<file path="src/rtl/decim_pkg.sv">
// decim_pkg: shared widths and the reciprocal table for the block-averaging decimator.
// Optional feature macro DECIM_ROUND_EN (used in decim_scale) selects round-half-up scaling.
package decim_pkg;

    localparam int DW    = 18;            // sample width, signed
    localparam int NW    = 4;             // decimation ratio width, ratios 1..15
    localparam int RW    = 24;            // reciprocal width, unsigned
    localparam int FRAC  = RW - 1;        // reciprocal fraction bits
    localparam int ACC_W = DW + NW;       // accumulator width, cannot overflow for n <= 15
    localparam int PW    = ACC_W + RW + 1; // product width (reciprocal gets a zero sign bit)

    // round(2^23 / n); index 0 and 1 both map to unity gain.
    function automatic logic [RW-1:0] recip(input logic [NW-1:0] n);
        case (n)
            4'd2:    recip = 24'd4194304;
            4'd3:    recip = 24'd2796203;
            4'd4:    recip = 24'd2097152;
            4'd5:    recip = 24'd1677722;
            4'd6:    recip = 24'd1398101;
            4'd7:    recip = 24'd1198373;
            4'd8:    recip = 24'd1048576;
            4'd9:    recip = 24'd932068;
            4'd10:   recip = 24'd838861;
            4'd11:   recip = 24'd762601;
            4'd12:   recip = 24'd699051;
            4'd13:   recip = 24'd645278;
            4'd14:   recip = 24'd599186;
            4'd15:   recip = 24'd559241;
            default: recip = 24'd8388608;
        endcase
    endfunction

endpackage

</file>
<file path="src/rtl/decim_scale.sv">
// decim_scale: multiplies a block sum by 1/n, optionally rounds, saturates and registers
// the averaged sample. Two register stages: product, then output.
// DECIM_ROUND_EN defined: round half toward +inf; undefined: truncate toward -inf.
module decim_scale
    import decim_pkg::*;
(
    input  logic              clock,
    input  logic              reset,
    input  logic              in_valid,
    input  logic [ACC_W-1:0]  sum,
    input  logic [NW-1:0]     n,
    output logic              out_valid,
    output logic [DW-1:0]     out_data
);

    localparam logic signed [PW-1:0] SAT_MAX = (PW'(1) <<< (DW - 1)) - PW'(1);
    localparam logic signed [PW-1:0] SAT_MIN = -(PW'(1) <<< (DW - 1));

    logic signed [PW-1:0] prod_d;
    logic signed [PW-1:0] prod_q;
    logic                 prod_valid;
    logic signed [PW-1:0] prod_adj;
    logic signed [PW-1:0] quo;
    logic [DW-1:0]        sat_d;

    // Signed sum times zero-extended unsigned reciprocal, all at product width.
    always_comb begin
        prod_d = PW'($signed(sum)) * PW'($signed({1'b0, recip(n)}));
    end

    // Drop the fraction bits (optionally rounding first) and clamp to the sample range.
    always_comb begin
        // NOTE: every always_comb output gets a default first so no path can infer a latch.
        sat_d = quo[DW-1:0];
`ifdef DECIM_ROUND_EN
        prod_adj = prod_q + (PW'(1) <<< (FRAC - 1));
`else
        prod_adj = prod_q;
`endif
        quo = prod_adj >>> FRAC;
        if (quo > SAT_MAX) begin
            sat_d = SAT_MAX[DW-1:0];
        end else if (quo < SAT_MIN) begin
            sat_d = SAT_MIN[DW-1:0];
        end else begin
            sat_d = quo[DW-1:0];
        end
    end

    // Product stage then output stage; dataout holds between strobes.
    always_ff @(posedge clock or negedge reset) begin
        if (!reset) begin
            prod_valid <= 1'b0;
            prod_q     <= '0;
            out_valid  <= 1'b0;
            out_data   <= '0;
        end else begin
            // NOTE: non-blocking so each stage samples the previous stage's old value.
            prod_valid <= in_valid;
            if (in_valid) begin
                prod_q <= prod_d;
            end
            out_valid <= prod_valid;
            if (prod_valid) begin
                out_data <= sat_d;
            end
        end
    end

endmodule

</file>
<file path="src/rtl/decimator.sv">
// decimator: accumulates Nfreq input samples per block and emits their average two
// cycles after the last sample of the block. Ratio 0 is treated as 1.
// Rounding mode is selected in decim_scale by the DECIM_ROUND_EN macro.
module decimator
    import decim_pkg::*;
(
    input  logic           clock,
    input  logic           reset,
    input  logic           endatain,
    input  logic [NW-1:0]  Nfreq,
    input  logic [DW-1:0]  datain,
    output logic           endataout,
    output logic [DW-1:0]  dataout
);

    logic [NW-1:0]            cnt;
    logic [NW-1:0]            n_blk;
    logic [NW-1:0]            eff_n;
    logic signed [ACC_W-1:0]  acc;
    logic signed [ACC_W-1:0]  acc_d;
    logic signed [ACC_W-1:0]  sample_ext;
    logic                     last;
    logic                     blk_done;

    // Ratio is taken from Nfreq only at the start of a block, then held in n_blk.
    always_comb begin
        sample_ext = ACC_W'($signed(datain));
        eff_n      = (cnt == '0) ? ((Nfreq == '0) ? NW'(1) : Nfreq) : n_blk;
        acc_d      = (cnt == '0) ? sample_ext : acc + sample_ext;
        last       = (cnt == eff_n - NW'(1));
    end

    // Block counter, accumulator and ratio latch; blk_done marks a finished sum in acc.
    always_ff @(posedge clock or negedge reset) begin
        if (!reset) begin
            cnt      <= '0;
            n_blk    <= NW'(1);
            acc      <= '0;
            blk_done <= 1'b0;
        end else begin
            blk_done <= endatain && last;
            if (endatain) begin
                acc <= acc_d;
                if (cnt == '0) begin
                    n_blk <= eff_n;
                end
                cnt <= last ? '0 : cnt + NW'(1);
            end
        end
    end

    // acc and n_blk stay stable for the cycle after blk_done, which is when the
    // scale stage captures them, even if a new block starts on that same edge.
    decim_scale u_scale (
        .clock     (clock),
        .reset     (reset),
        .in_valid  (blk_done),
        .sum       (acc),
        .n         (n_blk),
        .out_valid (endataout),
        .out_data  (dataout)
    );

endmodule

</file>
<file path="config.mk">
export PLATFORM = asap7
export DESIGN_NAME = decimator
export DESIGN_NICKNAME = d
export VERILOG_FILES = /design/src/rtl/decim_pkg.sv /design/src/rtl/decim_scale.sv /design/src/rtl/decimator.sv
export SDC_FILE = /design/constraint.sdc
export NUM_CORES = 1
export LEC_CHECK = 0
export BUFFER_PORTS_ARGS = -buffer_cell BUFx4_ASAP7_75t_R
export CAP_MARGIN = 20
export CORE_UTILIZATION = 66
export CORNER = WC
export DETAILED_ROUTE_END_ITERATION = 10
export HOLD_SLACK_MARGIN = 5.0
export PLACE_DENSITY = 0.9
export SYNTH_ARGS = -nofsm -noshare
export SYNTH_HDL_FRONTEND = slang
export SYNTH_SLANG_ARGS = --single-unit
</file>
<file path="constraint.sdc">
# times in ps, capacitances in fF
create_clock -name clock -period 3230 [get_ports clock]
set_clock_uncertainty 10 [all_clocks]
set_input_delay 646 -clock clock [delete_from_list [all_inputs] [get_ports clock]]
set_output_delay 646 -clock clock [all_outputs]
set_load 1 [all_outputs]
</file>
<file path="asap7_excerpts/config.mk">
# From asap7/config.mk (excerpt)
# A value set with ?= is a default, which the design's own settings replace.
export DONT_USE_CELLS          = *x1p*_ASAP7* *xp*_ASAP7*
export DONT_USE_CELLS          += SDF* ICG*
export MIN_ROUTING_LAYER       ?= M2
export MIN_CLK_ROUTING_LAYER   ?= M4
export MAX_ROUTING_LAYER       ?= M7
</file>
<file path="asap7_excerpts/tech.lef">
# From asap7/lef/asap7_tech_1x_201209.lef (excerpt)
LAYER M1
  TYPE ROUTING ;
  DIRECTION VERTICAL ;
  PITCH 0.036 ;
  WIDTH 0.018 ;
END M1
LAYER M2
  TYPE ROUTING ;
  DIRECTION HORIZONTAL ;
  WIDTH 0.018 ;
  PITCH 0.045 0.036 ;
END M2
LAYER M3
  TYPE ROUTING ;
  DIRECTION VERTICAL ;
  PITCH 0.036 ;
  WIDTH 0.018 ;
END M3
LAYER M4
  TYPE ROUTING ;
  DIRECTION HORIZONTAL ;
  PITCH 0.048 ;
  WIDTH 0.024 ;
END M4
LAYER M5
  TYPE ROUTING ;
  DIRECTION VERTICAL ;
  PITCH 0.048 ;
  WIDTH 0.024 ;
END M5
LAYER M6
  TYPE ROUTING ;
  DIRECTION HORIZONTAL ;
  PITCH 0.064 ;
  WIDTH 0.032 ;
END M6
LAYER M7
  TYPE ROUTING ;
  DIRECTION VERTICAL ;
  PITCH 0.064 ;
  WIDTH 0.032 ;
  TYPE ROUTING ;
  DIRECTION VERTICAL ;
END M7
# From asap7/lef/asap7sc7p5t_28_R_1x_220121a.lef (excerpt)
SITE asap7sc7p5t
  CLASS CORE ;
  SIZE 0.054 BY 0.270 ;
END asap7sc7p5t
</file>
<file path="asap7_excerpts/setRC.tcl">
# From asap7/setRC.tcl (excerpt)
# Resistance in kohm and capacitance in fF, per um of wire. Final timing uses extracted values instead.
set_layer_rc -layer M2 -resistance 4.62311E-02 -capacitance 1.84542E-01
set_layer_rc -layer M3 -resistance 3.63251E-02 -capacitance 1.53955E-01
set_layer_rc -layer M4 -resistance 2.03083E-02 -capacitance 1.89434E-01
set_layer_rc -layer M5 -resistance 1.93005E-02 -capacitance 1.71593E-01
set_layer_rc -layer M6 -resistance 1.18619E-02 -capacitance 1.76146E-01
set_layer_rc -layer M7 -resistance 1.25311E-02 -capacitance 1.47030E-01
set_wire_rc -signal -resistance 3.23151E-02 -capacitance 1.73323E-01
set_wire_rc -clock -resistance 5.13971E-02 -capacitance 1.44549E-01
</file>
<file path="asap7_excerpts/cells.lib">
/* An excerpt, not the whole library; the values are those that the flow read. Cells: for some kinds
   of gate, the type with the most instances after synthesis (run 1). Some cells of the worst setup
   path after layout (run 1) are included. Some of that path's arcs have their delay table, in full.
   All files have the units and conditions of the first. Everything else is left out. */
/* asap7/lib/NLDM/asap7sc7p5t_AO_RVT_SS_nldm_211120.lib.gz */
library (asap7sc7p5t_AO_RVT_SS_nldm_211120) {
  delay_model : table_lookup;
  capacitive_load_unit (1,ff);
  leakage_power_unit : "1pW";
  time_unit : "1ps";
  voltage_unit : "1V";
  nom_temperature : 100;
  nom_voltage : 0.63;
  operating_conditions (PVT_0P63V_100C) {
    process : 1;
    temperature : 100;
    voltage : 0.63;
  }
  lu_table_template (delay_template_7x7_x1) {
    variable_1 : input_net_transition;
    variable_2 : total_output_net_capacitance;
  }
  cell (AO21x1_ASAP7_75t_R) {
    area : 0.08748;
    pin (Y) {
      direction : output;
      function : "(A1 * A2) + (B)";
      timing () {
        related_pin : "A1";
        timing_sense : positive_unate;
        timing_type : combinational;
        cell_rise (delay_template_7x7_x1) {
          index_1 ("5, 10, 20, 40, 80, 160, 320");
          index_2 ("0.72, 1.44, 2.88, 5.76, 11.52, 23.04, 46.08");
          values ( \
            "24.5304, 29.7503, 39.3674, 57.954, 94.8345, 168.413, 315.498", \
            "25.7857, 31.0087, 40.6244, 59.2217, 96.1066, 169.678, 316.783", \
            "28.2136, 33.4025, 43.0214, 61.6233, 98.5143, 172.119, 319.191", \
            "32.5675, 37.8214, 47.4855, 66.1337, 103.036, 176.653, 323.738", \
            "39.0299, 44.3527, 54.1674, 73.0159, 109.924, 183.499, 330.598", \
            "48.1095, 53.6806, 63.6344, 82.4647, 119.665, 193.247, 340.393", \
            "60.5537, 66.573, 76.9538, 95.9927, 133.193, 206.819, 354.409" \
          );
        }
      }
    }
    pin (A1) {
      direction : input;
      capacitance : 0.514506;
    }
    pin (A2) {
      direction : input;
      capacitance : 0.528252;
    }
    pin (B) {
      direction : input;
      capacitance : 0.529141;
    }
  }
}
/* asap7/lib/NLDM/asap7sc7p5t_INVBUF_RVT_SS_nldm_220122.lib.gz */
library (asap7sc7p5t_INVBUF_RVT_SS_nldm_211120) {
  cell (INVx1_ASAP7_75t_R) {
    area : 0.04374;
    leakage_power () {
      value : 707.158;
    }
    pin (Y) {
      direction : output;
      function : "!A";
    }
    pin (A) {
      direction : input;
      capacitance : 0.578766;
    }
  }
}
/* asap7/lib/NLDM/asap7sc7p5t_SIMPLE_RVT_SS_nldm_211120.lib.gz */
library (asap7sc7p5t_SIMPLE_RVT_SS_nldm_211120) {
  lu_table_template (delay_template_7x7_x1) {
    variable_1 : input_net_transition;
    variable_2 : total_output_net_capacitance;
  }
  cell (AND5x1_ASAP7_75t_R) {
    area : 0.11664;
    pin (Y) {
      direction : output;
      function : "(A * B * C * D * E)";
      timing () {
        related_pin : "D";
        timing_sense : positive_unate;
        timing_type : combinational;
        cell_rise (delay_template_7x7_x1) {
          index_1 ("5, 10, 20, 40, 80, 160, 320");
          index_2 ("5.76, 11.52, 23.04, 46.08, 92.16, 184.32, 368.64");
          values ( \
            "90.91, 128.674, 202.595, 349.888, 644.245, 1232.78, 2409.89", \
            "92.2063, 129.976, 203.894, 351.189, 645.547, 1234.26, 2411.19", \
            "94.3421, 132.114, 206.036, 353.329, 647.687, 1236.22, 2413.33", \
            "97.9564, 135.735, 209.671, 356.964, 651.338, 1239.91, 2416.98", \
            "104.178, 141.967, 215.909, 363.196, 657.557, 1246.3, 2423.2", \
            "114.341, 152.516, 226.56, 373.852, 668.272, 1256.77, 2433.87", \
            "129.3, 167.793, 242.268, 389.783, 684.155, 1272.64, 2449.82" \
          );
        }
      }
    }
    pin (A) {
      direction : input;
      capacitance : 0.481024;
    }
    pin (B) {
      direction : input;
      capacitance : 0.433086;
    }
    pin (C) {
      direction : input;
      capacitance : 0.431762;
    }
    pin (D) {
      direction : input;
      capacitance : 0.431474;
    }
    pin (E) {
      direction : input;
      capacitance : 0.469494;
    }
  }
  cell (FAx1_ASAP7_75t_R) {
    area : 0.20412;
    leakage_power () {
      value : 2874.07;
    }
    pin (CON) {
      direction : output;
      function : "(!A * !B) + (!A * !CI) + (!B * !CI)";
    }
    pin (SN) {
      direction : output;
      function : "(A * B * !CI) + (A * !B * CI) + (!A * B * CI) + (!A * !B * !CI)";
    }
    pin (A) {
      direction : input;
      capacitance : 1.68142;
    }
    pin (B) {
      direction : input;
      capacitance : 1.83977;
    }
    pin (CI) {
      direction : input;
      capacitance : 1.3961;
    }
  }
  cell (NOR2x1_ASAP7_75t_R) {
    area : 0.08748;
    leakage_power () {
      value : 1352.53;
    }
    pin (Y) {
      direction : output;
      function : "(!A * !B)";
    }
    pin (A) {
      direction : input;
      capacitance : 0.940205;
    }
    pin (B) {
      direction : input;
      capacitance : 0.955654;
    }
  }
  cell (XNOR2x2_ASAP7_75t_R) {
    area : 0.16038;
    leakage_power () {
      value : 3279.96;
    }
    pin (Y) {
      direction : output;
      function : "(A * B) + (!A * !B)";
    }
    pin (A) {
      direction : input;
      capacitance : 0.902191;
    }
    pin (B) {
      direction : input;
      capacitance : 0.858791;
    }
  }
}
</file>
-- Word level (Yosys, flattened, before mapping)
Memories as Yosys holds them, arrays and structs flattened.
Cells that the tools add are included.
- register bits: 98
- bits in read-only memories: 384
- logic and storage cells: 26
- memories: 1
- add/subtract/negate cells: 3
- multiply operators: 1
- $lt $le $gt $ge: 2
- equal/unequal tests: 1
- multiplexer cells: 6
- reduce and logical (&&, ||, !) cells: 4
- memories (name ; words ; width ; read ports ; clocked after memory_dff ; wr ports ; RTL line ; source):
    (name not given) ; 16 ; 24 ; 1 ; 0 ; 0 ; decim_pkg.sv:14 ; case (n)
- operators with widths (cell ; number):
    multiplier 22 x 25 -> 47 bit ; 1
    2-to-1 mux 18 bit ; 2
    greater-than comparator 24 x 18 -> 1 bit, second input constant ; 1
    less-than comparator 24 x 18 -> 1 bit, second input constant ; 1
    adder 22 x 18 -> 22 bit ; 1
    2-to-1 mux 22 bit ; 1
    2-to-1 mux 4 bit ; 3
    zero test 4 bit ; 2
    adder 4 x 1 -> 4 bit, second input constant ; 1
    equality test 4 bit ; 1
    subtractor 4 x 1 -> 4 bit, second input constant ; 1
    AND reduction 2 bit ; 1
    logical AND 1 bit ; 1

-- Logic depth before layout (Yosys ltp)
Gate-level depths: netlist (run 1).
- depth in word-level cells: 6
- mapped depth: 36
- gate-level depth less buffers: 33

-- Hierarchy
A second synthesis (run 1) with hierarchy kept.
- cell total of the unflattened synthesis: 2893
- area total of the unflattened synthesis: 322.349 sq um
- by module, submodules not included (module ; times used ; cells an instance ; area an instance (sq um) ; sequential area each (sq um)):
    decim_scale ; 1 ; 2425 ; 269.205 ; 16.680
    decimator ; 1 ; 468 ; 53.144 ; 11.751

-- Worst setup path after synthesis (run 1)
Ideal clock, no wire load.
- path kind: reg-to-reg
- start point: register n_blk[1]
- end point: register u_scale.prod_q[37] (netlist: u_scale.prod_adj[37])
- setup time: 34.0 ps
- arrival: 1751.2 ps
- data required time: 3186.0 ps
- setup slack: 1434.8 ps
- cell stages (with the launch flop): 34
- buffers on the path: 5
- clock period less this slack: 1795.2 ps
- cell sequence: DFFASRHQNx1 -> BUFx6f -> BUFx2 -> NOR2x1 -> NAND2x1 -> OR2x2 -> OA21x2 -> BUFx2 -> BUFx2 -> BUFx2 -> OR3x1 -> FAx1 -> FAx1 -> INVx1 -> FAx1 -> INVx1 -> FAx1 -> INVx1 -> FAx1 -> INVx1 -> FAx1 -> INVx1 -> FAx1 -> XNOR2x2 -> OR3x1 -> OR3x1 -> INVx1 -> AND5x1 -> AO21x1 -> AO21x1 -> AO21x2 -> AO21x2 -> AND5x1 -> OR3x1
- longest elaborated chain between the ends: 2
- ends and longest elaborated chain (what ; RTL line ; source):
    start, declared ; decimator.sv:17 ; logic [NW-1:0] n_blk;
    start signal, assigned ; decimator.sv:45 ; n_blk <= eff_n;
    memory (16 x 24 bit) ; -- ;
    multiplier 22 x 25 -> 47 bit ; decim_scale.sv:28 ; prod_d = PW'($signed(sum)) * PW'($signed({1'b0, recip(n)}));
    end signal, assigned ; decim_scale.sv:61 ; prod_q <= prod_d;
    end, declared ; decim_scale.sv:20 ; logic signed [PW-1:0] prod_q;
Every way passes these cells.
A chain may end at the register's enable or synchronous reset.

-- Final worst setup path (run 1)
- start point: register n_blk[3]
- end point: register u_scale.prod_q[37] (netlist: u_scale.prod_adj[37])
The elaborated chain is that of the path after synthesis.

-- Cells and area after synthesis (run 1), for the excerpt's cell types
- cells by type (cell type ; number ; area (sq um)):
    INVx1 ; 597 ; 26.113
    NOR2x1 ; 300 ; 26.244
    FAx1 ; 295 ; 60.215
    XNOR2x2 ; 187 ; 29.991
    AO21x1 ; 145 ; 12.685
    AND5x1 ; 4 ; 0.467
    other types (40) ; 1334 ; 160.992
    all cells ; 2862 ; 316.707

-- Slew, load and delay along the final worst setup path (run 1)
Extracted parasitics: loads include the wires, and delays are computed at the effective capacitance, not at the whole load.
- path kind: reg-to-reg
- clock arrival at the launching flip-flop: 82.8 ps
- arcs (cell type ; arc ; edges ; wire delay to the input (ps) ; input slew (ps) ; fanout ; output load (fF) ; arc delay (ps) ; arrival at the output (ps)):
    DFFASRHQNx1 ; CLK to QN ; rise to rise ; 0.0 ; 23.5 ; 14 ; 10.09 ; 154.4 ; 237.2
    BUFx2 ; A to Y ; rise to rise ; 2.2 ; 167.2 ; 19 ; 14.70 ; 104.8 ; 344.2
    INVx1 ; A to Y ; rise to fall ; 3.9 ; 118.2 ; 15 ; 11.97 ; 105.7 ; 453.8
    NAND2x1 ; A to Y ; fall to rise ; 0.6 ; 141.0 ; 2 ; 1.25 ; 53.6 ; 508.0
    OA21x2 ; A2 to Y ; rise to rise ; 0.1 ; 57.8 ; 17 ; 13.41 ; 84.3 ; 592.4
    BUFx2 ; A to Y ; rise to rise ; 0.6 ; 108.1 ; 24 ; 19.96 ; 107.8 ; 700.8
    OR3x1 ; C to Y ; rise to rise ; 8.3 ; 160.9 ; 1 ; 1.79 ; 59.6 ; 768.6
    FAx1 ; A to SN ; rise to fall ; 0.1 ; 33.3 ; 1 ; 2.01 ; 104.5 ; 873.2
    FAx1 ; A to CON ; fall to rise ; 0.3 ; 100.7 ; 2 ; 2.01 ; 69.5 ; 943.0
    FAx1 ; CON to SN ; rise to fall ; 0.0 ; 101.5 ; 1 ; 0.72 ; 34.8 ; 977.8
    INVx1 ; A to Y ; fall to rise ; 0.0 ; 54.5 ; 1 ; 1.49 ; 30.5 ; 1008.4
    FAx1 ; CI to SN ; rise to rise ; 0.1 ; 36.1 ; 1 ; 0.81 ; 62.5 ; 1071.0
    (+8 left out) ; -- ; -- ; -- ; -- ; -- ; -- ; -- ; --
    FAx1 ; A to SN ; rise to rise ; 0.0 ; 34.2 ; 3 ; 3.54 ; 136.8 ; 1544.8
    XNOR2x2 ; B to Y ; rise to fall ; 0.2 ; 176.9 ; 1 ; 0.94 ; 80.6 ; 1625.6
    OR3x1 ; B to Y ; fall to fall ; 0.1 ; 20.2 ; 3 ; 2.06 ; 55.0 ; 1680.7
    OR3x1 ; C to Y ; fall to fall ; 0.2 ; 32.9 ; 4 ; 2.78 ; 62.5 ; 1743.3
    INVx1 ; A to Y ; fall to rise ; 0.2 ; 39.9 ; 1 ; 0.77 ; 20.5 ; 1764.1
    AND5x1 ; C to Y ; rise to rise ; 0.1 ; 23.3 ; 1 ; 0.86 ; 61.4 ; 1825.5
    AO21x1 ; A2 to Y ; rise to rise ; 0.1 ; 26.8 ; 2 ; 2.05 ; 40.3 ; 1866.0
    AO21x1 ; A1 to Y ; rise to rise ; 0.2 ; 36.4 ; 3 ; 2.67 ; 45.1 ; 1911.3
    AO21x2 ; A1 to Y ; rise to rise ; 0.4 ; 45.4 ; 7 ; 5.98 ; 55.1 ; 1966.7
    AO21x2 ; A1 to Y ; rise to rise ; 1.3 ; 51.6 ; 5 ; 4.48 ; 51.4 ; 2019.4
    AND5x1 ; D to Y ; rise to rise ; 0.4 ; 41.2 ; 1 ; 0.61 ; 64.4 ; 2084.2
    OR3x1 ; A to Y ; rise to rise ; 0.0 ; 24.3 ; 1 ; 0.61 ; 24.9 ; 2109.1
- arrival: 2109.2 ps
- data required time: 3274.6 ps
- setup slack: 1165.4 ps

==> impl_summary.log, run 1 <==
[metrics] worst flop-to-flop path startpoint: n_blk[3]
[metrics] final layout net count: 3,184
[metrics] area added between synthesis and finish: 1.62%
[metrics] arrival time at the worst endpoint: 2109 ps
[metrics] source-to-sink clock delay at the later pin of the worst-skew pair: 83 ps
[metrics] post-synthesis sequential area ratio: 0.0886
[metrics] DRC: 0
[metrics] total number of vias: 23,794
[metrics] worst min-delay path category: flip-flop to flip-flop
[metrics] Hold Startpoint: u_scale.prod_adj[44]
[metrics] transition at the pin with the smallest max-transition slack: 281 ps
[metrics] Max-Cap Viols: 0
[metrics] Mapped Avg Cell Area: 0.111 sq um
[metrics] Post-Route Utilization: 0.681
[metrics] endpoint kind of the worst setup timing path: flip-flop
[metrics] number of top-level design ports: 44
[metrics] run status: finished clean
[metrics] number of buffers inserted to repair setup after CTS: 0
[metrics] shortest period the worst path allows: 2065 ps
[metrics] wire length on M2: 1910 um
[metrics] Hold Fails Final Rpt: 0
[metrics] clock tree from TritonCTS: built
[metrics] highest signal layer in the routed design: M6
[metrics] reg2reg end: u_scale.prod_adj[37]
[metrics] routed wire length: 7240 um
[metrics] Yosys Warn Count: 1
[metrics] total gr overflow: 0
[metrics] Setup crit start: n_blk[3]
[metrics] Filler Cell Count: 2,133
[metrics] Netlist cell types: 46
[metrics] wire length per cell: 2.39 um
[metrics] stage delay of the slowest cell on the critical path: 154 ps
[metrics] post-synthesis async set-or-reset flop share: 1.00
[metrics] cts-stage hold buffer count: 0
[metrics] number of buffer cells added on primary ports: 43
[metrics] total M4 wirelength after detailed routing: 1260 um
[metrics] GR Util All Layers: 0.156
[metrics] ys flop type: DFFASRHQNx1_ASAP7_75t_R
[metrics] fraction of layout instances using a drive strength above 1: 0.310
[metrics] final weighted congestion of routability-driven global placement: 0.668
[metrics] maximum fanout along the worst path: 24
[metrics] total clock buffers created by CTS: 9
[metrics] Register-to-Register Path Depth: 29
[metrics] register bit count reported by yosys: 74
[metrics] depth of the CTS H-tree: 3
[metrics] DIE AREA: 571 sq um
[metrics] CTS sink count: 74
[metrics] diodes inserted: 0
[metrics] antenna-violating nets left: 0
[metrics] register-to-register setup slack: 1165 ps
[metrics] vertical extent of the die: 23.9 um
[metrics] mean number of vias per cell: 7.86
[metrics] setup repair after global routing missed its margin: false
[metrics] routed length on M3: 3840 um
[metrics] hold path depth: 2
[metrics] Fin Setup TNS: 0 ps
[metrics] violation count after the first detailed-route iteration: 706
[metrics] number of max-slew violations in the final report: 0
[metrics] placeable core region: 472 sq um
[metrics] largest net degree at the start of global routing: 51
[metrics] number of placement rows: 80
[metrics] starting utilization of the core area: 0.670
[metrics] Hold Path End: u_scale.prod_adj[44]
[metrics] width of the die: 23.9 um
[metrics] Slowest cell on crit path: DFFASRHQNx1_ASAP7_75t_R
[metrics] Clock Tree Buf Depth: 2
[metrics] Final HPWL DP: 5930 um
[metrics] Post-Syn Area: 317 sq um
[metrics] post-synthesis instance total: 2,862
[metrics] Clock Pin Slew Worst Setup and Hold Paths: 25 ps
[metrics] Data required, critical path: 3275 ps
[metrics] First-pass DRT Iterations: 4
[metrics] final period utilization: 0.639
[metrics] critical path launch point type: flip-flop
[metrics] vias in the first global route: 22,678
[metrics] setup-violating endpoint count in the final report: 0
[metrics] clock root buffer master: BUFx8_ASAP7_75t_R
[metrics] Post-CTS Resized: 0
[metrics] top achievable clock speed: 484 MHz
[metrics] headroom to the max-slew limit: 0.123
[metrics] wire length of the first global-routing pass: 11,400 um
[metrics] path type of the worst setup path: flip-flop to flip-flop
==> worst max-delay path, delay by kind of cell, from the launching register on <==
kind	cells	cell delay, ps
fa+ha+maj	7	625
buf+inv	9	488
simple gates	7	381
compound gates	5	276
flops	1	154
xor+xnor	1	81
==> stage by stage <==
stage          cells  hold WS, ps  cell area (sq um)  setup WS, ps
2_1_floorplan   2935         86.7                320          1435
3_3_place_gp    3013         87.9                320          1272
3_5_place_dp    3013         90.9                320          1203
4_1_cts         3029         90.7                322          1198
5_1_grt         3029         95.9                322          1109
6_report        3029         90.2                322          1165
==> state kept, by name (all words and copies together) (netlist names) <==
| name | cells |
|---|---|
| u_scale.out_valid | 1 |
| n_blk | 4 |
| cnt | 4 |
| u_scale.prod_adj | 23 |
| acc | 22 |
| u_scale.out_data | 18 |
| u_scale.prod_valid | 1 |
| blk_done | 1 |
==> placed cells by master (no fill, tap or decap), types with 5 or more instances in the layout <==
| cell | synthesis | routed |
|---|---|---|
| BUFx8_ASAP7_75t_R | 0 | 9 |
| OAI21x1_ASAP7_75t_R | 32 | 32 |
| AND3x1_ASAP7_75t_R | 57 | 57 |
| DFFASRHQNx1_ASAP7_75t_R | 74 | 74 |
| OR2x2_ASAP7_75t_R | 115 | 115 |
| NOR2x1_ASAP7_75t_R | 300 | 300 |
| AND4x1_ASAP7_75t_R | 7 | 7 |
| BUFx2_ASAP7_75t_R | 165 | 45 |
| XOR2x2_ASAP7_75t_R | 95 | 95 |
| OA22x2_ASAP7_75t_R | 30 | 30 |
| AO21x1_ASAP7_75t_R | 145 | 145 |
| OA21x2_ASAP7_75t_R | 106 | 106 |
| OAI22x1_ASAP7_75t_R | 9 | 9 |
| INVx1_ASAP7_75t_R | 597 | 597 |
| AOI22x1_ASAP7_75t_R | 5 | 5 |
| FAx1_ASAP7_75t_R | 295 | 295 |
| MAJx2_ASAP7_75t_R | 83 | 83 |
| AND2x2_ASAP7_75t_R | 114 | 114 |
| OA211x2_ASAP7_75t_R | 23 | 23 |
| NOR3x1_ASAP7_75t_R | 11 | 11 |
| OR3x1_ASAP7_75t_R | 115 | 115 |
| OR4x1_ASAP7_75t_R | 15 | 15 |
| NAND2x1_ASAP7_75t_R | 126 | 126 |
| AO22x1_ASAP7_75t_R | 41 | 41 |
| XNOR2x2_ASAP7_75t_R | 187 | 187 |
| AO32x1_ASAP7_75t_R | 13 | 13 |
| BUFx4_ASAP7_75t_R | 0 | 43 |
| AOI21x1_ASAP7_75t_R | 32 | 32 |
| XNOR2x1_ASAP7_75t_R | 5 | 5 |
| OA222x2_ASAP7_75t_R | 16 | 16 |
| AO221x1_ASAP7_75t_R | 15 | 14 |
| TIEHIx1_ASAP7_75t_R | 1 | 74 |
==> worst max path at each step <==
stage / endpoint / slack, ps / cells after the start
6_report: u_scale.prod_adj[37] / 1165 / 29
5_1_grt: u_scale.prod_adj[37] / 1109 / 29
4_1_cts: u_scale.prod_adj[37] / 1198 / 29
3_5_place_dp: u_scale.prod_adj[37] / 1203 / 29
3_3_place_gp: u_scale.prod_adj[37] / 1272 / 29
2_1_floorplan: u_scale.prod_adj[37] / 1435 / 33
==> cells by family (layout without fill, tap and decap cells) <==
family | Yosys count | in the layout | synth area share
and+or+nand+nor | 872 | 872 | 0.246
buffers and inverters | 768 | 702 | 0.122
AOI/OAI and AO/OA | 482 | 482 | 0.173
adders and majority gates | 378 | 378 | 0.225
xor gates and xnor gates | 287 | 287 | 0.146
DFF | 74 | 74 | 0.0886
other | 1 | 74 | 0.000138
==> Yosys cell counts (2+ instances only) <==
library cell             instances  area (sq um)
NAND2x1_ASAP7_75t_R            126          11.0
AO221x1_ASAP7_75t_R             15          2.19
AO21x1_ASAP7_75t_R             145          12.7
FAx1_ASAP7_75t_R               295          60.2
BUFx3_ASAP7_75t_R                2         0.175
XOR2x2_ASAP7_75t_R              95          15.2
OR3x1_ASAP7_75t_R              115          10.1
DFFASRHQNx1_ASAP7_75t_R         74          28.1
BUFx2_ASAP7_75t_R              165          12.0
AND4x1_ASAP7_75t_R               7         0.714
AO22x1_ASAP7_75t_R              41          5.38
OR4x1_ASAP7_75t_R               15          1.53
INVx1_ASAP7_75t_R              597          26.1
AOI22x1_ASAP7_75t_R              5         0.729
OA211x2_ASAP7_75t_R             23          2.68
AOI221x1_ASAP7_75t_R             2         0.408
AO32x1_ASAP7_75t_R              13          1.52
NAND3x1_ASAP7_75t_R              3         0.481
AND2x2_ASAP7_75t_R             114          9.97
XNOR2x2_ASAP7_75t_R            187          30.0
AND3x1_ASAP7_75t_R              57          4.99
NOR3x1_ASAP7_75t_R              11          1.76
OR5x1_ASAP7_75t_R                3         0.350
OR2x2_ASAP7_75t_R              115          10.1
OA31x2_ASAP7_75t_R               4         0.875
OAI21x1_ASAP7_75t_R             32          3.73
OA21x2_ASAP7_75t_R             106          10.8
OAI22x1_ASAP7_75t_R              9          1.31
AO222x2_ASAP7_75t_R              2         0.350
XNOR2x1_ASAP7_75t_R              5         0.875
AND5x1_ASAP7_75t_R               4         0.467
BUFx6f_ASAP7_75t_R               2         0.292
OA22x2_ASAP7_75t_R              30          4.37
OA222x2_ASAP7_75t_R             16          2.80
NOR2x1_ASAP7_75t_R             300          26.2
AO21x2_ASAP7_75t_R               2         0.204
AO31x2_ASAP7_75t_R               2         0.467
AND2x4_ASAP7_75t_R               2         0.292
MAJx2_ASAP7_75t_R               83          10.9
AOI21x1_ASAP7_75t_R             32          3.73
==> per-layer routing <==
layer,up-vias,global-route usage
M4,239,0.0572
M6,0,0
M5,11,0.0315
M2,13009,0.327
M1,8206,-
M3,2329,0.342
M7,-,0
==> final cells by class <==
| type | instances | area (sq um) | share of cell area |
|---|---|---|---|
| repair buffers | 87 | 7.60 | 0.0236 |
| multi-input cells | 2019 | 250 | 0.776 |
| flip-flops and latches | 74 | 28.1 | 0.0872 |
| clock buffers | 10 | 1.65 | 0.00512 |
| inverters | 599 | 26.2 | 0.0815 |
| tie cells | 74 | 3.24 | 0.0101 |
| well taps | 160 | 4.67 | 0.0145 |
| clock inverters | 6 | 0.510 | 0.00159 |
Power of run 1 is left out: the tool's default activity adds up to more than one toggle a clock period on the data nets, which glitch-free logic cannot reach.
==> run 2: changes to the inputs <==
- CORE_UTILIZATION: 66 -> 65
- PLACE_DENSITY: 0.9 -> 0.89
- clock period: 3230 -> 2050 ps (I/O delays scaled with it)
==> impl_summary.log, run 2 (synthesis gave the netlist of run 1 again) <==
[metrics] Post-Route Utilization: 0.670 (-0.0110)
[metrics] stage delay of the slowest cell on the critical path: 154 ps (about the same)
[metrics] post-place setup slack: 110 ps (-1093 ps)
[metrics] depth of the CTS H-tree: 3 (unchanged)
[metrics] Fin Setup TNS: 0 ps (unchanged)
[metrics] number of max-slew violations in the final report: 0 (unchanged)
[metrics] starting utilization of the core area: 0.657 (-0.0131)
[metrics] Post-CTS Resized: 0 (unchanged)
[metrics] mean number of vias per cell: 7.87 (+0.15%)
[metrics] clock tree from TritonCTS: built
[metrics] First-pass DRT Iterations: 4 (unchanged)
[metrics] wire length of the first global-routing pass: 11,400 um (-0.13%)
[metrics] number of buffers inserted to repair setup after CTS: 0 (unchanged)
[metrics] final layout net count: 3,190 (+0.19%)
[metrics] post-route standard cell area excluding fillers: 323 sq um (+0.35%)
[metrics] vias in the first global route: 22,522 (-0.69%)
[metrics] Data required, critical path: 2094 ps (-1181 ps)
[metrics] Filler Cell Count: 2,252 (+5.6%)
[metrics] routed wire length: 7240 um (about the same)
[metrics] setup repair after global routing missed its margin: false
[metrics] DRC: 0 (unchanged)
[metrics] number of placement rows: 81 (+1.3%)
[metrics] arrival time at the worst endpoint: 2003 ps (-106 ps)
[metrics] path type of the worst setup path: flip-flop to flip-flop
[metrics] Slowest cell on crit path: DFFASRHQNx1_ASAP7_75t_R
[metrics] violation count after the first detailed-route iteration: 569 (-19%)
[metrics] critical path launch point type: flip-flop
[metrics] maximum fanout along the worst path: 28 (+17%)
[metrics] CTS sink count: 74 (unchanged)
[metrics] vertical extent of the die: 24.1 um (+0.70%)
[metrics] diodes inserted: 0 (unchanged)
[metrics] final period utilization: 0.956 (+0.317)
[metrics] headroom to the max-slew limit: 0.0603 (-0.0623)
[metrics] clock root buffer master: BUFx8_ASAP7_75t_R
[metrics] largest net degree at the start of global routing: 53 (+3.9%)
[metrics] total number of vias: 23,892 (+0.41%)
[metrics] GR Util All Layers: 0.151 (-0.00450)
[metrics] width of the die: 24.1 um (+0.70%)
[metrics] wire length per cell: 2.38 um (-0.21%)
[metrics] Clock Tree Buf Depth: 2 (unchanged)
[metrics] number of top-level design ports: 44 (unchanged)
[metrics] DIE AREA: 580 sq um (+1.4%)
[metrics] setup-violating endpoint count in the final report: 0 (unchanged)
[metrics] shortest period the worst path allows: 1960 ps (-105 ps)
[metrics] Clock Pin Slew Worst Setup and Hold Paths: 23 ps (about the same)
[metrics] fraction of layout instances using a drive strength above 1: 0.311 (+0.00144)
[metrics] worst min-delay path category: flip-flop to flip-flop
[metrics] total M4 wirelength after detailed routing: 1260 um (+0.24%)
[metrics] top achievable clock speed: 510 MHz (+5.3%)
[metrics] cts-stage hold buffer count: 0 (unchanged)
[metrics] endpoint kind of the worst setup timing path: flip-flop
[metrics] Max-Cap Viols: 0 (unchanged)
[metrics] routed length on M3: 3760 um (-2.1%)
[metrics] commonest cells after routing, fill and taps aside: INVx1_ASAP7_75t_R, NOR2x1_ASAP7_75t_R, FAx1_ASAP7_75t_R
[metrics] Final HPWL DP: 6000 um (+1.2%)
[metrics] source-to-sink clock delay at the later pin of the worst-skew pair: 83 ps (about the same)
[metrics] antenna-violating nets left: 0 (unchanged)
[metrics] Hold Fails Final Rpt: 0 (unchanged)
[metrics] Worst Setup Slack, final: 90.1 ps (-1075 ps)
[metrics] final weighted congestion of routability-driven global placement: 0.669 (+0.16%)
[metrics] post-detailed-placement cell area: 320 sq um (+0.17%)
[metrics] wire length on M2: 1940 um (+1.5%)
[metrics] number of flip-flops in the largest register: 23 (unchanged)
[metrics] total gr overflow: 0 (unchanged)
[metrics] placeable core region: 482 sq um (+2.0%)
[metrics] number of buffer cells added on primary ports: 43 (unchanged)
[metrics] total clock buffers created by CTS: 9 (unchanged)
[metrics] transition at the pin with the smallest max-transition slack: 301 ps (+19.9 ps)
[metrics] run status: finished clean
[metrics] area added between synthesis and finish: 1.98%
[metrics] most common cell after layout, fill and taps aside: INVx1_ASAP7_75t_R
[run 2: worst paths after layout]
path	slack, ps	to	start	depth (start not counted)
setup / recovery	90	u_scale.prod_adj[37]	n_blk[1]	29
hold / removal	92	u_scale.prod_adj[44]	u_scale.prod_adj[44]	2
setup reg to reg	90	u_scale.prod_adj[37]	n_blk[1]	29
hold reg to reg	92	u_scale.prod_adj[44]	u_scale.prod_adj[44]	2
max in group asynchronous	1510	u_scale.prod_adj[45]	reset	2
min in group asynchronous	360	u_scale.out_data[0]	reset	1
[run 2: routing by layer]
metal  part of all wire  track usage  vias to the layer above
M1                    -            -                     8229
M2                 0.27        0.316                    13080
M3                 0.52        0.327                     2322
M4                 0.17       0.0572                      246
M5                0.038       0.0369                       15
M6               0.0018            0                        0
M7                    0            0                        -
[run 2: cell type report]
| type | count | area [sq um] | share of cell area |
|---|---|---|---|
| Tie cell | 74 | 3.24 | 0.0100 |
| Multi-Input combinational cell | 2019 | 250 | 0.774 |
| Inverter | 599 | 26.2 | 0.0813 |
| Tap cell | 162 | 4.72 | 0.0146 |
| Timing Repair Buffer | 93 | 8.09 | 0.0251 |
| Clock buffer | 12 | 2.16 | 0.00668 |
| Sequential cell | 74 | 28.1 | 0.0869 |
| Clock inverter | 4 | 0.569 | 0.00176 |
[run 2: per-stage QoR]
| step | hold slack, ps | cells |
|---|---|---|
| after floorplan | 86.7 | 2935 |
| after global placement | 91.7 | 3021 |
| after detailed placement | 91.7 | 3021 |
| after CTS | 91.7 | 3037 |
| after global routing | 95.9 | 3037 |
| final | 91.6 | 3037 |
[run 2: critical path, delay by kind of cell (launching register included)]
kind	cells	cell delay, ps
AO/OA/AOI/OAI	5	337
XOR/XNOR	1	80
buffers and inverters	8	285
flip-flops	1	154
adder cells (fa/ha/maj)	7	559
AND/OR/NAND/NOR	8	492
Power of run 2 is left out for the same reason.
==> run 3: changes to the inputs <==
- clock period: 2050 -> 2230 ps (I/O delays scaled with it)
==> impl_summary.log, run 3 (synthesis gave the netlist of run 1 again) <==
[metrics] fraction of layout instances using a drive strength above 1: 0.310 (-0.000960)
[metrics] shortest period the worst path allows: 1971 ps (+11.5 ps)
[metrics] CTS sink count: 74 (unchanged)
[metrics] number of flip-flops in the largest register: 23 (unchanged)
[metrics] Clock Pin Slew Worst Setup and Hold Paths: 24 ps (about the same)
[metrics] register-to-register setup slack: 259 ps (+169 ps)
[metrics] number of buffers inserted to repair setup after CTS: 0 (unchanged)
[metrics] final weighted congestion of routability-driven global placement: 0.659 (-1.5%)
[metrics] wire length per cell: 2.39 um (+0.16%)
[metrics] placeable core region: 482 sq um (unchanged)
[metrics] critical path launch point type: flip-flop
[metrics] vias in the first global route: 22,510 (-0.053%)
[metrics] Filler Cell Count: 2,317 (+2.9%)
[metrics] most numerous cell on the critical path: FAx1_ASAP7_75t_R
[metrics] Final HPWL DP: 6020 um (+0.33%)
[metrics] most common cell after layout, fill and taps aside: INVx1_ASAP7_75t_R
[metrics] number of placement rows: 81 (unchanged)
[metrics] run status: finished clean
[metrics] First-pass DRT Iterations: 4 (unchanged)
[metrics] width of the die: 24.1 um (unchanged)
[metrics] Hold Path End: acc[2]
[metrics] commonest cells after routing, fill and taps aside: INVx1_ASAP7_75t_R, NOR2x1_ASAP7_75t_R, FAx1_ASAP7_75t_R
[metrics] number of max-slew violations in the final report: 0 (unchanged)
[metrics] largest net degree at the start of global routing: 51 (-3.8%)
[metrics] top achievable clock speed: 507 MHz (-0.58%)
[metrics] hold path depth: 1 (-1)
[metrics] transition at the pin with the smallest max-transition slack: 274 ps (-26.9 ps)
[metrics] worst flop-to-flop path startpoint: n_blk[0]
[metrics] wire length of the first global-routing pass: 11,400 um (about the same)
[metrics] headroom to the max-slew limit: 0.144 (+0.0841)
[metrics] number of buffer cells added on primary ports: 43 (unchanged)
[metrics] Post-CTS Resized: 0 (unchanged)
[metrics] cell count after placement: 3,017 (-0.13%)
[metrics] Hold Fails Final Rpt: 0 (unchanged)
[metrics] vertical extent of the die: 24.1 um (unchanged)
[metrics] reg2reg end: u_scale.prod_adj[37]
[metrics] maximum fanout along the worst path: 28 (unchanged)
[metrics] area added between synthesis and finish: 1.76%
[metrics] Register-to-Register Path Depth: 26 (-10%)
[metrics] Max-Cap Viols: 0 (unchanged)
[metrics] arrival time at the worst endpoint: 2014 ps (+11 ps)
[metrics] endpoint kind of the worst setup timing path: flip-flop
[metrics] GR Util All Layers: 0.152 (+0.000239)
[metrics] routed wire length: 7240 um (about the same)
[metrics] depth of the CTS H-tree: 3 (unchanged)
[metrics] starting utilization of the core area: 0.657 (unchanged)
[metrics] setup-violating endpoint count in the final report: 0 (unchanged)
[metrics] DRC: 0 (unchanged)
[metrics] total clock buffers created by CTS: 9 (unchanged)
[metrics] final layout net count: 3,186 (-0.13%)
[metrics] diodes inserted: 0 (unchanged)
[metrics] total gr overflow: 0 (unchanged)
[metrics] final period utilization: 0.884 (-0.0720)
[metrics] clock tree from TritonCTS: built
[metrics] Slowest cell on crit path: DFFASRHQNx1_ASAP7_75t_R
[metrics] Data required, critical path: 2273 ps (+179 ps)
[metrics] path type of the worst setup path: flip-flop to flip-flop
[metrics] Hold Startpoint: acc[2]
[metrics] Fin Setup TNS: 0 ps (unchanged)
[metrics] Post-Route Utilization: 0.669 (-0.00142)
[metrics] violation count after the first detailed-route iteration: 639 (+12%)
[metrics] post-layout instance count excluding filler cells: 3,033 (-0.13%)
[metrics] mean number of vias per cell: 7.82 (-0.65%)
[metrics] clock root buffer master: BUFx8_ASAP7_75t_R
[metrics] source-to-sink clock delay at the later pin of the worst-skew pair: 82 ps (about the same)
[metrics] Clock Tree Buf Depth: 2 (unchanged)
[metrics] antenna-violating nets left: 0 (unchanged)
[metrics] stage delay of the slowest cell on the critical path: 160 ps (+5 ps)
[metrics] worst min-delay path category: flip-flop to flip-flop
[metrics] total number of vias: 23,706 (-0.78%)
[metrics] number of top-level design ports: 44 (unchanged)
[metrics] cts-stage hold buffer count: 0 (unchanged)
[metrics] DIE AREA: 580 sq um (unchanged)
[metrics] setup repair after global routing missed its margin: false
[run 3: cell types whose count changed in the layout (fill, tap and decap cells not counted)]
cell,change
INVx4_ASAP7_75t_R,-1
INVx5_ASAP7_75t_R,+2
CKINVDCx5p33_ASAP7_75t_R,-1
BUFx10_ASAP7_75t_R,-1
BUFx5_ASAP7_75t_R,-1
INVx3_ASAP7_75t_R,+1
BUFx3_ASAP7_75t_R,-1
BUFx2_ASAP7_75t_R,-2
[run 3: worst max-delay path by stage]
stage | startpoint | to | slack [ps] | depth (start not counted)
after floorplan | n_blk[1] | u_scale.prod_adj[37] | 435 | 33
after global placement | n_blk[0] | u_scale.prod_adj[37] | 320 | 26
after detailed placement | n_blk[0] | u_scale.prod_adj[37] | 286 | 26
after CTS | n_blk[0] | u_scale.prod_adj[37] | 284 | 26
after global routing | n_blk[0] | u_scale.prod_adj[37] | 195 | 26
final | n_blk[0] | u_scale.prod_adj[37] | 259 | 26
[run 3: area by class of cell]
type	count	area, sq um	share of cell area
clock buffers	11	1.95	0.00606
clock inverters	5	0.437	0.00136
inverters	599	26.2	0.0814
multi-input cells	2019	250	0.775
flip-flops and latches	74	28.1	0.0870
well taps	162	4.72	0.0147
tie cells	74	3.24	0.0100
repair buffers	89	7.74	0.0240
[run 3: metal layers]
layer / track usage / up-vias / wire length [um]
M6: 0.00169 / 0 / 42
M3: 0.332 / 2229 / 3840
M2: 0.310 / 13009 / 1890
M4: 0.0629 / 235 / 1250
M1: - / 8213 / -
M5: 0.0309 / 20 / 225
M7: 0 / - / 0
[run 3: metrics by stage]
stage / area (sq um) / hold WS [ps] / worst slack, ps
5_1_grt: 322 / 80.9 / 195
2_1_floorplan: 320 / 86.7 / 435
3_3_place_gp: 320 / 78.8 / 320
4_1_cts: 322 / 79.1 / 284
3_5_place_dp: 320 / 79.2 / 286
6_report: 322 / 79.4 / 259
[run 3: worst max-delay path: cells and delay by family, from the launching register on]
kind | cells | cell delay, ps
AOI/OAI and AO/OA | 4 | 248
adders and majority gates | 10 | 871
buffers and inverters | 6 | 268
DFF | 1 | 160
and+or+nand+nor | 6 | 373
Power of run 3 is left out for the same reason.
